--- src/rtl/vga_pixel_generator_if.sv ---
// Bundle between the VGA sync controller and the pixel generator: the sync
// strobes travel in, the coloured pixel stream and its metadata come back out.
interface vga_pixel_generator_if #(
  parameter int unsigned COUNTER_SIZE = 11,
  parameter int unsigned COLOR_WIDTH  = 4
);
  logic                    h_sync;
  logic                    v_sync;
  logic [COLOR_WIDTH-1:0]  red;
  logic [COLOR_WIDTH-1:0]  green;
  logic [COLOR_WIDTH-1:0]  blue;
  logic                    display_enable;
  logic                    h_sync_out;
  logic                    v_sync_out;
  logic [COUNTER_SIZE-1:0] pixel_x;
  logic [COUNTER_SIZE-1:0] pixel_y;
  logic                    frame_start;
  logic                    line_overrun;

  modport master (
    output h_sync, v_sync,
    input  red, green, blue, display_enable, h_sync_out, v_sync_out,
           pixel_x, pixel_y, frame_start, line_overrun
  );

  modport slave (
    input  h_sync, v_sync,
    output red, green, blue, display_enable, h_sync_out, v_sync_out,
           pixel_x, pixel_y, frame_start, line_overrun
  );
endinterface

--- src/rtl/vga_pixel_generator.sv ---
// Two-stage pixel generator: coordinates and an 8-bar colour pattern derived from
// the sync strobes. Define VGA_BORDER_EN to paint a white one-pixel frame border.
module vga_pixel_generator #(
  parameter int unsigned               COUNTER_SIZE = 11,
  parameter int unsigned               COLOR_WIDTH  = 4,
  parameter logic [COUNTER_SIZE-1:0]   H_ACTIVE     = 11'd1024,
  parameter logic [COUNTER_SIZE-1:0]   V_ACTIVE     = 11'd768,
  parameter logic [COUNTER_SIZE-1:0]   BAR_WIDTH    = 11'd128
) (
  input  logic                 control_clock,
  input  logic                 reset,
  vga_pixel_generator_if.slave bus
);

  localparam logic [COUNTER_SIZE-1:0] ONE      = COUNTER_SIZE'(1);
  localparam logic [COUNTER_SIZE-1:0] H_LAST   = H_ACTIVE - ONE;
  localparam logic [COUNTER_SIZE-1:0] V_LAST   = V_ACTIVE - ONE;
  localparam logic [COUNTER_SIZE-1:0] BAR_LAST = BAR_WIDTH - ONE;

  logic                    r_h_d;
  logic                    r_v_d;
  logic [COUNTER_SIZE-1:0] r_px;
  logic [COUNTER_SIZE-1:0] r_py;
  logic [COUNTER_SIZE-1:0] r_bar_cnt;
  logic [2:0]              r_bar_idx;
  logic                    r_de1;
  logic                    r_fs1;
  logic                    r_frame_pend;
  logic                    r_over;

  logic [COLOR_WIDTH-1:0]  r_red;
  logic [COLOR_WIDTH-1:0]  r_green;
  logic [COLOR_WIDTH-1:0]  r_blue;
  logic                    r_de2;
  logic                    r_hso;
  logic                    r_vso;
  logic [COUNTER_SIZE-1:0] r_pixel_x;
  logic [COUNTER_SIZE-1:0] r_pixel_y;
  logic                    r_fs2;
  logic                    r_over2;

  logic                    w_h_rise;
  logic                    w_h_fall;
  logic                    w_v_rise;
  logic                    w_line_long;
  logic                    w_frame_long;
  logic [COLOR_WIDTH-1:0]  w_red;
  logic [COLOR_WIDTH-1:0]  w_green;
  logic [COLOR_WIDTH-1:0]  w_blue;

  assign w_h_rise = bus.h_sync & ~r_h_d;
  assign w_h_fall = ~bus.h_sync & r_h_d;
  assign w_v_rise = bus.v_sync & ~r_v_d;

  // A frame is too long if the last line ended and another line starts without v_sync restarting.
  assign w_line_long  = bus.h_sync & ~w_h_rise & (r_px == H_LAST);
  assign w_frame_long = w_h_rise & bus.v_sync & r_frame_pend & ~w_v_rise;

  always_ff @(posedge control_clock or posedge reset) begin
    if (reset) begin
      r_h_d        <= 1'b0;
      r_v_d        <= 1'b0;
      r_px         <= '0;
      r_py         <= '0;
      r_bar_cnt    <= '0;
      r_bar_idx    <= '0;
      r_de1        <= 1'b0;
      r_fs1        <= 1'b0;
      r_frame_pend <= 1'b0;
      r_over       <= 1'b0;
    end else begin
      r_h_d <= bus.h_sync;
      r_v_d <= bus.v_sync;

      if (w_h_rise)
        r_px <= '0;
      else if (bus.h_sync && (r_px != H_LAST))
        r_px <= r_px + ONE;

      // Bar counter advances in lockstep with px so the bar index freezes once px saturates.
      if (w_h_rise) begin
        r_bar_cnt <= '0;
        r_bar_idx <= '0;
      end else if (bus.h_sync && (r_px < H_LAST)) begin
        if (r_bar_cnt == BAR_LAST) begin
          r_bar_cnt <= '0;
          r_bar_idx <= r_bar_idx + 3'd1;
        end else begin
          r_bar_cnt <= r_bar_cnt + ONE;
        end
      end

      if (w_v_rise)
        r_py <= '0;
      else if (w_h_fall && bus.v_sync && (r_py != V_LAST))
        r_py <= r_py + ONE;

      r_de1 <= bus.h_sync & bus.v_sync;
      r_fs1 <= w_h_rise & bus.v_sync & ((r_py == '0) | w_v_rise);

      if (!bus.v_sync || w_v_rise)
        r_frame_pend <= 1'b0;
      else if (w_h_fall && (r_py == V_LAST))
        r_frame_pend <= 1'b1;

      if (w_line_long || w_frame_long)
        r_over <= 1'b1;
    end
  end

  always_comb begin
    w_red   = {COLOR_WIDTH{r_bar_idx[2] & r_de1}};
    w_green = {COLOR_WIDTH{r_bar_idx[1] & r_de1}};
    w_blue  = {COLOR_WIDTH{r_bar_idx[0] & r_de1}};
`ifdef VGA_BORDER_EN
    if (r_de1 && ((r_px == '0) || (r_px == H_LAST) || (r_py == '0) || (r_py == V_LAST))) begin
      w_red   = '1;
      w_green = '1;
      w_blue  = '1;
    end
`endif
  end

  // Second stage keeps every output, including the overrun flag, on the same t+2 timing.
  always_ff @(posedge control_clock or posedge reset) begin
    if (reset) begin
      r_red     <= '0;
      r_green   <= '0;
      r_blue    <= '0;
      r_de2     <= 1'b0;
      r_hso     <= 1'b0;
      r_vso     <= 1'b0;
      r_pixel_x <= '0;
      r_pixel_y <= '0;
      r_fs2     <= 1'b0;
      r_over2   <= 1'b0;
    end else begin
      r_red     <= w_red;
      r_green   <= w_green;
      r_blue    <= w_blue;
      r_de2     <= r_de1;
      r_hso     <= r_h_d;
      r_vso     <= r_v_d;
      r_pixel_x <= r_px;
      r_pixel_y <= r_py;
      r_fs2     <= r_fs1;
      r_over2   <= r_over;
    end
  end

  assign bus.red            = r_red;
  assign bus.green          = r_green;
  assign bus.blue           = r_blue;
  assign bus.display_enable = r_de2;
  assign bus.h_sync_out     = r_hso;
  assign bus.v_sync_out     = r_vso;
  assign bus.pixel_x        = r_pixel_x;
  assign bus.pixel_y        = r_pixel_y;
  assign bus.frame_start    = r_fs2;
  assign bus.line_overrun   = r_over2;

endmodule
--- src/flat_wrapper.sv ---
// flat-port wrapper written by rule: the top's interface ports become plain ports
module vga_pixel_generator_flat 
#(
  parameter int unsigned               COUNTER_SIZE = 11,
  parameter int unsigned               COLOR_WIDTH  = 4,
  parameter logic [COUNTER_SIZE-1:0]   H_ACTIVE     = 11'd1024,
  parameter logic [COUNTER_SIZE-1:0]   V_ACTIVE     = 11'd768,
  parameter logic [COUNTER_SIZE-1:0]   BAR_WIDTH    = 11'd128
)
  (control_clock, reset, bus_h_sync, bus_v_sync, bus_red, bus_green, bus_blue, bus_display_enable, bus_h_sync_out, bus_v_sync_out, bus_pixel_x, bus_pixel_y, bus_frame_start, bus_line_overrun);
  vga_pixel_generator_if #(.COUNTER_SIZE(COUNTER_SIZE), .COLOR_WIDTH(COLOR_WIDTH)) bus_i ();
  input  logic control_clock;
  input  logic reset;
  input wire logic [$bits(bus_i.h_sync)-1:0] bus_h_sync;
  input wire logic [$bits(bus_i.v_sync)-1:0] bus_v_sync;
  output wire logic [$bits(bus_i.red)-1:0] bus_red;
  output wire logic [$bits(bus_i.green)-1:0] bus_green;
  output wire logic [$bits(bus_i.blue)-1:0] bus_blue;
  output wire logic [$bits(bus_i.display_enable)-1:0] bus_display_enable;
  output wire logic [$bits(bus_i.h_sync_out)-1:0] bus_h_sync_out;
  output wire logic [$bits(bus_i.v_sync_out)-1:0] bus_v_sync_out;
  output wire logic [$bits(bus_i.pixel_x)-1:0] bus_pixel_x;
  output wire logic [$bits(bus_i.pixel_y)-1:0] bus_pixel_y;
  output wire logic [$bits(bus_i.frame_start)-1:0] bus_frame_start;
  output wire logic [$bits(bus_i.line_overrun)-1:0] bus_line_overrun;
  assign bus_i.h_sync = bus_h_sync;
  assign bus_i.v_sync = bus_v_sync;
  assign bus_red = bus_i.red;
  assign bus_green = bus_i.green;
  assign bus_blue = bus_i.blue;
  assign bus_display_enable = bus_i.display_enable;
  assign bus_h_sync_out = bus_i.h_sync_out;
  assign bus_v_sync_out = bus_i.v_sync_out;
  assign bus_pixel_x = bus_i.pixel_x;
  assign bus_pixel_y = bus_i.pixel_y;
  assign bus_frame_start = bus_i.frame_start;
  assign bus_line_overrun = bus_i.line_overrun;
  vga_pixel_generator #(.COUNTER_SIZE(COUNTER_SIZE), .COLOR_WIDTH(COLOR_WIDTH), .H_ACTIVE(H_ACTIVE), .V_ACTIVE(V_ACTIVE), .BAR_WIDTH(BAR_WIDTH)) u_core (.control_clock(control_clock), .reset(reset), .bus(bus_i));
endmodule
--- config.mk ---
export PLATFORM = ihp-sg13g2
export DESIGN_NAME = vga_pixel_generator_flat
export DESIGN_NICKNAME = d
export VERILOG_FILES = /design/src/rtl/vga_pixel_generator_if.sv /design/src/rtl/vga_pixel_generator.sv /design/src/flat_wrapper.sv
export SDC_FILE = /design/constraint.sdc
export NUM_CORES = 1
export LEC_CHECK = 0
export ABC_AREA = 0
export BUFFER_PORTS_ARGS = -buffer_cell sg13g2_buf_2
export CORE_MARGIN = 35
export CORE_UTILIZATION = 57
export CTS_CLUSTER_SIZE = 5
export DETAILED_ROUTE_END_ITERATION = 16
export PLACE_DENSITY_LB_ADDON = 0.1
export SLEW_MARGIN = 20
export SYNTH_ARGS = -nofsm -noshare
export SYNTH_HDL_FRONTEND = slang
export SYNTH_SLANG_ARGS = --single-unit
--- constraint.sdc ---
create_clock -name control_clock -period 2 [get_ports control_clock]
set_clock_uncertainty 0.05 [all_clocks]
set_input_delay 0 -clock control_clock [delete_from_list [all_inputs] [get_ports control_clock]]
set_output_delay 0 -clock control_clock [all_outputs]
set_load 0.05 [all_outputs]
======== Word-level counts from Yosys, hierarchy flattened ========
Index checks and enable logic that the tools add are counted.
storage, ports and cells
  latch bits .............................. 0
  register bits after elaboration ......... 72
  memories kept ........................... 0
  RAM bits ................................ 0
  ROM bits ................................ 0
  bits of input ports ..................... 4
  logic and storage cells ................. 76
cells by class
  multipliers ............................. 0
  equal/unequal tests ..................... 5
  bitwise operators ....................... 19
  shift-type cells ........................ 0
  magnitude comparators ................... 1
  add/subtract/negate cells ............... 4
  reduce and logical (&&, ||, !) cells .... 15
  multiplexer cells ....................... 12
  div/mod/pow operators ................... 0
operators with widths
  operator                                                number
  2-to-1 mux 11 bit                                       7
  adder 11 x 1 -> 11 bit (second input constant)          3
  equality test 11 x 10 -> 1 bit (second input constant)  2
  != test 11 x 10 -> 1 bit (second input constant)        2
  AND 1 bit                                               13
  equality test 11 x 7 -> 1 bit (second input constant)   1
  logical NOT 11 bit                                      1
  < comparator 11 x 10 -> 1 bit (second input constant)   1
  nonzero test 2 bit                                      5
  2-to-1 mux 3 bit                                        3
  logical AND 1 bit                                       5
  NOT 1 bit                                               5
  adder 3 x 1 -> 3 bit (second input constant)            1
  logical OR 1 bit                                        2
  2-to-1 mux 1 bit                                        2
  AND reduction 2 bit                                     1
  logical NOT 1 bit                                       1
  bitwise OR 1 bit                                        1

======== Longest topological paths before layout ========
Gate-level depths: netlist of the first run.
  depth after elaboration ................. 6
  mapped depth ............................ 6
  depth with buffers taken out ............ 4

======== Worst setup path before layout of the first run ========
OpenSTA, ideal clock, no wires.
  path kind ............................... register to register
  start ................................... register u_core.r_h_d
  end ..................................... register u_core.r_py[8]
  clock period less this slack ............ 1.052 ns
  buffers on the path ..................... 2
  stages on the path, launching flop included .. 7
  data required time ...................... 1.828 ns
  setup time .............................. 0.122 ns
  arrival ................................. 0.880 ns
  slack ................................... 0.948 ns
  cell sequence ........................... dfrbpq_1 > buf_8 > nand3b_1 > buf_4 > or4_1 > nor2_1 > mux2_1
on the way
  longest elaborated chain between the ends .. 4
ends and longest elaborated chain
  item                                 RTL line                   RTL
  from (decl)                          vga_pixel_generator.sv:20  logic r_h_d;
  from (signal assigned)               vga_pixel_generator.sv:72  r_h_d <= bus.h_sync;
  AND 1 bit                            vga_pixel_generator.sv:52  assign w_h_fall = ~bus.h_sync & r_h_d;
  logical AND 1 bit (2 in a row)       vga_pixel_generator.sv:95  else if (w_h_fall && bus.v_sync && (r_py != V_LAST))
  nonzero test 2 bit (no source line)  --
  to (signal assigned)                 vga_pixel_generator.sv:96  r_py <= r_py + ONE;
  to (decl)                            vga_pixel_generator.sv:23  logic [COUNTER_SIZE-1:0] r_py;
Every way passes these cells.
A chain may end at the register's enable or synchronous reset.

======== Worst setup path after layout of the first run ========
  start ................................... register u_core.r_px[8]
  end ..................................... register u_core.r_bar_cnt[10]
on the way
  longest elaborated chain between the ends .. 3
ends and longest elaborated chain
  item                                 RTL line                   RTL
  from (decl)                          vga_pixel_generator.sv:22  logic [COUNTER_SIZE-1:0] r_px;
  from (signal assigned)               vga_pixel_generator.sv:78  r_px <= r_px + ONE;
  < comparator 11 x 10 -> 1 bit        vga_pixel_generator.sv:84  end else if (bus.h_sync && (r_px < H_LAST)) begin
  logical AND 1 bit                    vga_pixel_generator.sv:84
  nonzero test 2 bit (no source line)  --
  to (signal assigned)                 vga_pixel_generator.sv:89  r_bar_cnt <= r_bar_cnt + ONE;
  to (decl)                            vga_pixel_generator.sv:24  logic [COUNTER_SIZE-1:0] r_bar_cnt;
Every way passes these cells.

==> results of run 1 <==
==> through the flow <==
step | hold slack, ns | total power (W) | utilization, % | cells | setup slack [ns]
floorplan | -0.0178 | 0.00226 | - | 326 | 0.488
global placement | 0.0815 | 0.00231 | 62.8 | 372 | 0.580
detailed placement | 0.0791 | 0.00232 | 62.8 | 372 | 0.532
CTS | 0.110 | 0.00332 | 67.7 | 400 | 0.524
global route | 0.114 | 0.00339 | 67.7 | 400 | 0.371
finish | 0.121 | 0.00330 | 67.7 | 400 | 0.496
==> cell families (layout without fill, tap and decap cells) <==
logic type / Yosys count / in the layout
AND/OR/NAND/NOR: 159 / 159
flip-flops: 72 / 72
AO/OA/AOI/OAI: 48 / 48
buffers and inverters: 43 / 117
multiplexers: 4 / 4
==> flip-flops by register name, indices dropped and copies added (netlist names) <==
| signal | flops |
|---|---|
| u_core.r_bar_idx | 3 |
| u_core.r_py | 11 |
| u_core.r_de1 | 1 |
| u_core.bus.red | 1 |
| u_core.bus.pixel_x | 11 |
| u_core.bus.v_sync_out | 1 |
| u_core.r_fs1 | 1 |
| u_core.r_h_d | 1 |
| u_core.bus.line_overrun | 1 |
| u_core.bus.blue | 1 |
| u_core.r_px | 11 |
| u_core.bus.pixel_y | 11 |
| u_core.r_over | 1 |
| u_core.bus.frame_start | 1 |
| u_core.bus.display_enable | 1 |
| u_core.bus.green | 1 |
| u_core.r_bar_cnt | 11 |
| u_core.r_frame_pend | 1 |
| u_core.r_v_d | 1 |
| u_core.bus.h_sync_out | 1 |
==> what timing repair did <==
action,in CTS,in global routing
hold buffers,3,0
setup endpoints to repair,0,0
endpoints found under the hold margin,12,0
==> routing by layer <==
layer | global-route usage (%) | vias to the layer above
Metal1 | - | 1341
Metal2 | 11.9 | 1181
Metal3 | 7.79 | 43
Metal4 | 0 | 0
Metal5 | 0 | -
==> power by group <==
group          switching, W  internal (W)  total [W]
sequential        0.0000457       0.00205    0.00209
combinational      0.000143     0.0000660   0.000209
clock              0.000383      0.000614   0.000996
==> path summary, 6_finish.rpt <==
check	depth (start not counted)	to	slack (ns)	from
setup / recovery	6	u_core.r_bar_cnt[10]	0.50	u_core.r_px[8]
hold / removal	2	u_core.r_v_d	0.12	bus_v_sync
setup reg to reg	6	u_core.r_bar_cnt[10]	0.50	u_core.r_px[8]
hold reg to reg	0	u_core.bus.frame_start	0.15	u_core.r_fs1
max in group asynchronous	5	u_core.bus.pixel_x[3]	1.08	reset
min in group asynchronous	3	u_core.r_bar_cnt[10]	0.34	reset
==> layout make-up <==
type	instances	area share [%]
clock inverters	8	0.644
repair buffers	69	8.93
clock buffers	17	5.79
multi-input cells	211	30.7
flip-flops and latches	72	52.1
inverters	23	1.85
==> synth_stat cells <==
| master | count |
|---|---|
| buf_4 | 3 |
| nor4_1 | 5 |
| nor3_2 | 1 |
| or4_1 | 7 |
| mux2_1 | 4 |
| nand2b_1 | 5 |
| nand4_1 | 15 |
| a22oi_1 | 4 |
| nand2b_2 | 1 |
| nand3b_1 | 5 |
| or2_1 | 5 |
| nor2b_1 | 6 |
| buf_2 | 4 |
| nand2_1 | 17 |
| a21oi_1 | 15 |
| buf_8 | 2 |
| and2_1 | 11 |
| nand3_1 | 31 |
| and4_1 | 3 |
| and3_1 | 4 |
| or3_1 | 1 |
| dfrbpq_1 | 72 |
| o21ai_1 | 27 |
| buf_1 | 11 |
| nor2_1 | 21 |
| a21o_1 | 2 |
| inv_1 | 23 |
| nor4_2 | 3 |
| nor3_1 | 18 |
==> worst reg2reg max path, stage by stage, from the launching register on <==
cell,delay [ns]
dfrbpq_1,0.21
nand3_1,0.24
nand3b_1,0.39
buf_1,0.18
buf_1,0.15
nand4_1,0.07
nand3_1,0.08
==> results.md, run 1 <==
* Detailed placement HPWL at 7770 um
* Number of global-route vias before repair at 2583
* CTS tree: built
* Synth area leader: dfrbpq_1
* Critical-path top delay cell: nand3b_1
* Area Growth Syn to Fin at 14.0%
* Rel. slew slack at 81.9%
* Number of vias per cell at ~6.4
* Post-Route WL at 10300 um
* Die width at 172 um
* Yosys top cell area share at 59.5%
* Vias at between 2000 and 3000
* Cts bufs inserted at 17
* GR Overflow Total at 0
* Clock root buffer: buf_4
* Crit. End Element: register
* Filler instances at 473
* Fin Setup TNS at 0 ns
* Core region area at 10000 sq um
* Top sig layer: Metal4
* Setup-failing EPs final at 0
* YS warnings at 1
* Startpoint types: register
* # DRC at 0
* Post-layout minimum cycle time at about 1.5 ns
* First-pass DRT Iterations at 4
* Lkg Pwr at 243 nW
* CP delay by family, top: simple AND/OR/NAND/NOR gates
* # port buffers at 42
* Layout Nets at 398
* Worst path bufs/invs at 2
* Synthesized net count at 330
* Worst-Skew Late Latency at 0.33 ns
* Power Density at 487 nW/um^2
* Chip Height at around 170 um
* Pins over their fanout limit at 1
* Reg area at ~3500 sq um
* Synth area leaders: dfrbpq_1, nand3_1, o21ai_1
* Mapped Avg Cell Area at 18.2 sq um
* Synth cell types at 29
* Tap Count at 0
* Fmax at 665 MHz
* Worst-margin pin slew at 0.454 ns
* Hold violation count in the final report at 0
* Max-Cap Viols at 0
* Area of the multi-input gates at approximately 2100 sq um
* Placed Area at 6280 sq um
* Compound-cell area share of the yosys netlist at between 7 and 8%
* Antenna violations before repair at 0
* FP Rows at 26
* Share of layout cells above drive strength 1 at 16.0%
* Postcts setup bufs at 0
* CTS Sinks at 72
* XOR/XNOR Fraction of Synth Area at 0%
* Starting Density at 59.3%
* Cell Area, Synth at 5930 sq um
* HP Class: in2reg
* CTS max path bufs at 2
* Post-route cell area at around 6800 sq um
* Routed Antenna Nets at 0
* Main combinational cell family by area after synthesis: simple AND/OR/NAND/NOR gates
* Ports at 43
* Metal4 WL at ~300 um
* CP cell instances: nand3_1 > nand3b_1 > buf_1 > buf_1 > nand4_1 > nand3_1
* WL Metal2 at 5470 um
* Final period util at 75.2%
* WL/cell at 25.7 um
* Commonest non-fill, non-tap cell in the layout: dfrbpq_1
* Mux share of post-synthesis cell area at 1.22%
* H-tree levels at 4
* Synthesized flop and latch total at 72
* Gr usage total at 4.82%
* Routability cong. at 0.497
* Worst IR Drop VDD at 4.04 mV
* ANT cells at 0
* Failing checks: fanout limit
* Crit path DAT at 1.66 ns
* CP Data Required Time at roughly 2.2 ns
* Post-synthesis cell count at 326
* Largest net degree at the start of global routing at 17
* Clock slew at reported path FFs at about 0.03 ns
* Crit-path max cell delay at 0.39 ns
* Number of DRC markers in iteration 0 at 132
* Max Slew Vio Count at 0
* Post-CTS resize count at 0
* Simple-gate share of the synthesized area at 26.1%
* Crit Path Max Fanout at 8
* Unrepaired setup endpoints after global routing: no
* Sequential fraction of the synthesis area at about three fifths
* Setup CP Type: reg2reg
* Status: complete, but fails checks
* First-pass GRT wire length at 16200 um
* Most frequent cells in the layout: dfrbpq_1, buf_2, inv_1, nand3_1, o21ai_1
* WL Metal3 at between 4000 and 5000 um
* Die Area at 29600 sq um
Power figures use the tool's default switching activity.
==> run 2: changes to the inputs <==
- ABC_AREA: 0 -> 1
- CORE_UTILIZATION: 57 -> 51
- clock period: 2 -> 1.35 ns (I/O delays scaled with it)
==> run 2 against run 1 <==
The run still ends with fanout limit unresolved. Via count down 16%. Cell count down 3.8%. Sequential power up 47%. Final area down 4.9%. Hold slack better by 0.0090 ns. Global-route usage down 0.72 points. Clock power up 47%. Combinational power up 76%. Non-clock buffer count up 14. Highest routed layer unchanged.
==> results.md, run 2 <==
* Status: complete, but fails checks
* Failing checks: fanout limit
* Worst setup path start: u_core.r_px[1]
* Worst path depth at 11 (+5)
* Sequential fraction of the synthesis area at 65.7% (+6.3 points)
* Rel. slew slack at 87.6% (+5.7 points)
* Clock root buffer: buf_4
* H-tree levels at 4 (unchanged)
* Post-Route WL at 8680 um (-16%)
* Power Density at 763 nW/um^2 (+57%)
* Chip Height at 173 um (+0.33%)
* Unrepaired setup endpoints after global routing: yes
* Largest net degree at the start of global routing at 17 (unchanged)
* Crit path DAT at 1.41 ns (-0.25 ns)
* Most common cell in the netlist: dfrbpq_1
* Worst IR Drop VDD at 9.76 mV (+140%)
* Routability cong. at 0.519 (+4.6%)
* Power consumption at 0.00491 W (+49%)
* Hold violation count in the final report at 0 (unchanged)
* WL Metal3 at 3960 um (-13%)
* Placed Area at 5840 sq um (-7.0%)
* Final period util at 92.9% (+18 points)
* Post-layout minimum cycle time at 1.25 ns (-0.249 ns)
* Worst-margin pin slew at 0.312 ns (-0.142 ns)
* Mapped Avg Cell Area at 18.5 sq um (+1.7%)
* CTS tree: built
* Commonest non-fill, non-tap cell in the layout: dfrbpq_1
* ANT cells at 0 (unchanged)
* Synthesized flop and latch total at 72 (unchanged)
* Crit Path Max Fanout at 5 (-3)
* CTS max path bufs at 2 (unchanged)
* Tap Count at 0 (unchanged)
* Core region area at 10000 sq um (+0.47%)
* YS warnings at 1 (unchanged)
* Number of vias per cell at 5.63 (-12%)
* CP cell instances: nand2_2 > nor2_2 > nand2_2 > nor2_2 > nand4_1 > nand2_2 > buf_2 > nor2b_1 > nand2_1 > nand2_1 > nor2_1
* Cts bufs inserted at 17 (unchanged)
* Critical-path top delay cell: dfrbpq_2
* Cell Area, Synth at 5370 sq um (-9.5%)
* Fmax at 797 MHz (+20%)
* GR Overflow Total at 0 (unchanged)
* WL Metal2 at 4590 um (-16%)
* Die width at 173 um (+0.33%)
* Starting Density at 53.4% (-5.9 points)
* Clock slew at reported path FFs at 0.03 ns (about the same)
* # DRC at 0 (unchanged)
* Commonest cells post-synth: dfrbpq_1, nand2_1, inv_1
* Synth cell types at 29 (unchanged)
* Yosys top cell area share at 65.7% (+6.3 points)
* Filler instances at 494 (+4.4%)
* Area Growth Syn to Fin at 19.8%
* Pins over their fanout limit at 1 (unchanged)
* Lkg Pwr at 266 nW (+9.4%)
* Setup-failing EPs final at 0 (unchanged)
* Layout Nets at 383 (-3.8%)
* Share of layout cells above drive strength 1 at 23.1% (+7.1 points)
* Antenna violations before repair at 0 (unchanged)
* Most frequent cells in the layout: dfrbpq_1, buf_2, nand2_1
* Post-route cell area at 6430 sq um (-4.9%)
* Reg2Reg Setup Slack at 0.1 ns (-0.40 ns)
* # port buffers at 42 (unchanged)
* Reg-to-Reg Start: u_core.r_px[1]
* Crit Reg-Reg Endpoint: u_core.r_px[5]
* Max-Cap Viols at 0 (unchanged)
* Ports at 43 (unchanged)
* Number of global-route vias before repair at 2116 (-18%)
* Detailed placement HPWL at 6510 um (-16%)
* Routed Antenna Nets at 0 (unchanged)
* Number of DRC markers in iteration 0 at 127 (-3.8%)
* Most used cell along the critical path: nand2_2
* CP delay by family, top: simple AND/OR/NAND/NOR gates
* Worst Setup EP: u_core.r_px[5]
* HP Class: in2reg
* Ys flop type: dfrbpq_1
* Setup CP Type: reg2reg
* Synthesized net count at 294 (-11%)
* CTS Sinks at 72 (unchanged)
* Vias at 2167 (-16%)
* First-pass DRT Iterations at 4 (unchanged)
* Gr usage total at 4.10% (-0.72 points)
* Synth area leaders: dfrbpq_1, nand2_1, a21oi_1
* CP Data Required Time at 1.51 ns (-0.64 ns)
* Post-synthesis cell count at 290 (-11%)
* Register-to-Register Path Depth at 11 (+5)
* Crit-path max cell delay at 0.19 ns (-0.20 ns)
* Die Area at 29800 sq um (+0.65%)
* Worst-Skew Late Latency at 0.33 ns (about the same)
* First-pass GRT wire length at 13300 um (-18%)
* Crit. End Element: register
* Worst path bufs/invs at 1 (-1)
* Synth area leader: dfrbpq_1
* Startpoint types: register
* Max Slew Vio Count at 0 (unchanged)
* WL/cell at 22.5 um (-12%)
* FP Rows at 26 (unchanged)
* Metal4 WL at 126 um (-57%)
* Hold Startpoint: bus_v_sync
## run 2: changes by cell type in the layout (fill, tap and decap cells not counted), sizes merged, moves of 5 or more
cell | previous run | this run
a21oi | 15 | 23
and2 | 11 | 2
buf | 83 | 97
inv | 31 | 44
nand2 | 17 | 49
nand3 | 31 | 11
nand4 | 15 | 2
nor4 | 8 | 3
o21ai | 27 | 13
or2 | 5 | 0
or4 | 7 | 1
## run 2: worst min-delay path by stage
stage                     slack [ns]  cells past startpoint           end
after floorplan                -0.02                      0  u_core.r_h_d
after global placement          0.09                      1  u_core.r_v_d
after detailed placement        0.09                      1  u_core.r_v_d
after CTS                       0.12                      2  u_core.r_v_d
after global routing            0.11                      2  u_core.r_v_d
final                           0.13                      2  u_core.r_v_d
## run 2: what timing repair did
action	4_1_cts	5_1_grt
hold buffers	3	0
setup endpoints to repair	0	24
hold endpoints to repair	17	0
setup buffers	0	12
gates resized for setup	0	9
## run 2: through the flow
step | std cells | TNS [ns] | utilization [%] | worst slack [ns] | hold WS, ns
5_1_grt | 385 | -0.0226 | 64.0 | -0.0110 | 0.113
4_1_cts | 373 | 0 | 62.9 | 0.00822 | 0.125
2_1_floorplan | 290 | 0 | - | 0.181 | -0.0178
3_5_place_dp | 345 | 0 | 58.1 | 0.0308 | 0.0911
6_report | 385 | 0 | 64.0 | 0.0952 | 0.130
3_3_place_gp | 345 | 0 | 58.1 | 0.0709 | 0.0907
## run 2: cell type report
class                   instances  area, sq um  share of cell area [%]
flip-flops and latches         72         3530                    55.0
inverters                      36          207                    3.22
clock buffers                  17          392                    6.09
multi-input cells             169         1530                    23.8
repair buffers                 83          728                    11.3
clock inverters                 8         43.5                   0.677
## run 2: power breakdown
part	total (W)	switching (W)	internal, W
registers	0.00308	0.0000489	0.00303
clock network	0.00146	0.000551	0.000908
logic	0.000367	0.000252	0.000115
## run 2: logic make-up after synthesis
logic type | Yosys count | share of synthesized area (%)
simple gates | 125 | 20.2
flops | 72 | 65.7
buf+inv | 49 | 6.02
compound gates | 40 | 6.96
xor+xnor | 4 | 1.08
## run 2: metal layers
layer   GRT usage (%)  vias to the layer above  share of wire (%)
Metal1              -                     1178                  -
Metal2           9.69                      952                 53
Metal3           6.97                       37                 46
Metal4              0                        0                1.5
Metal5              0                        -                  0
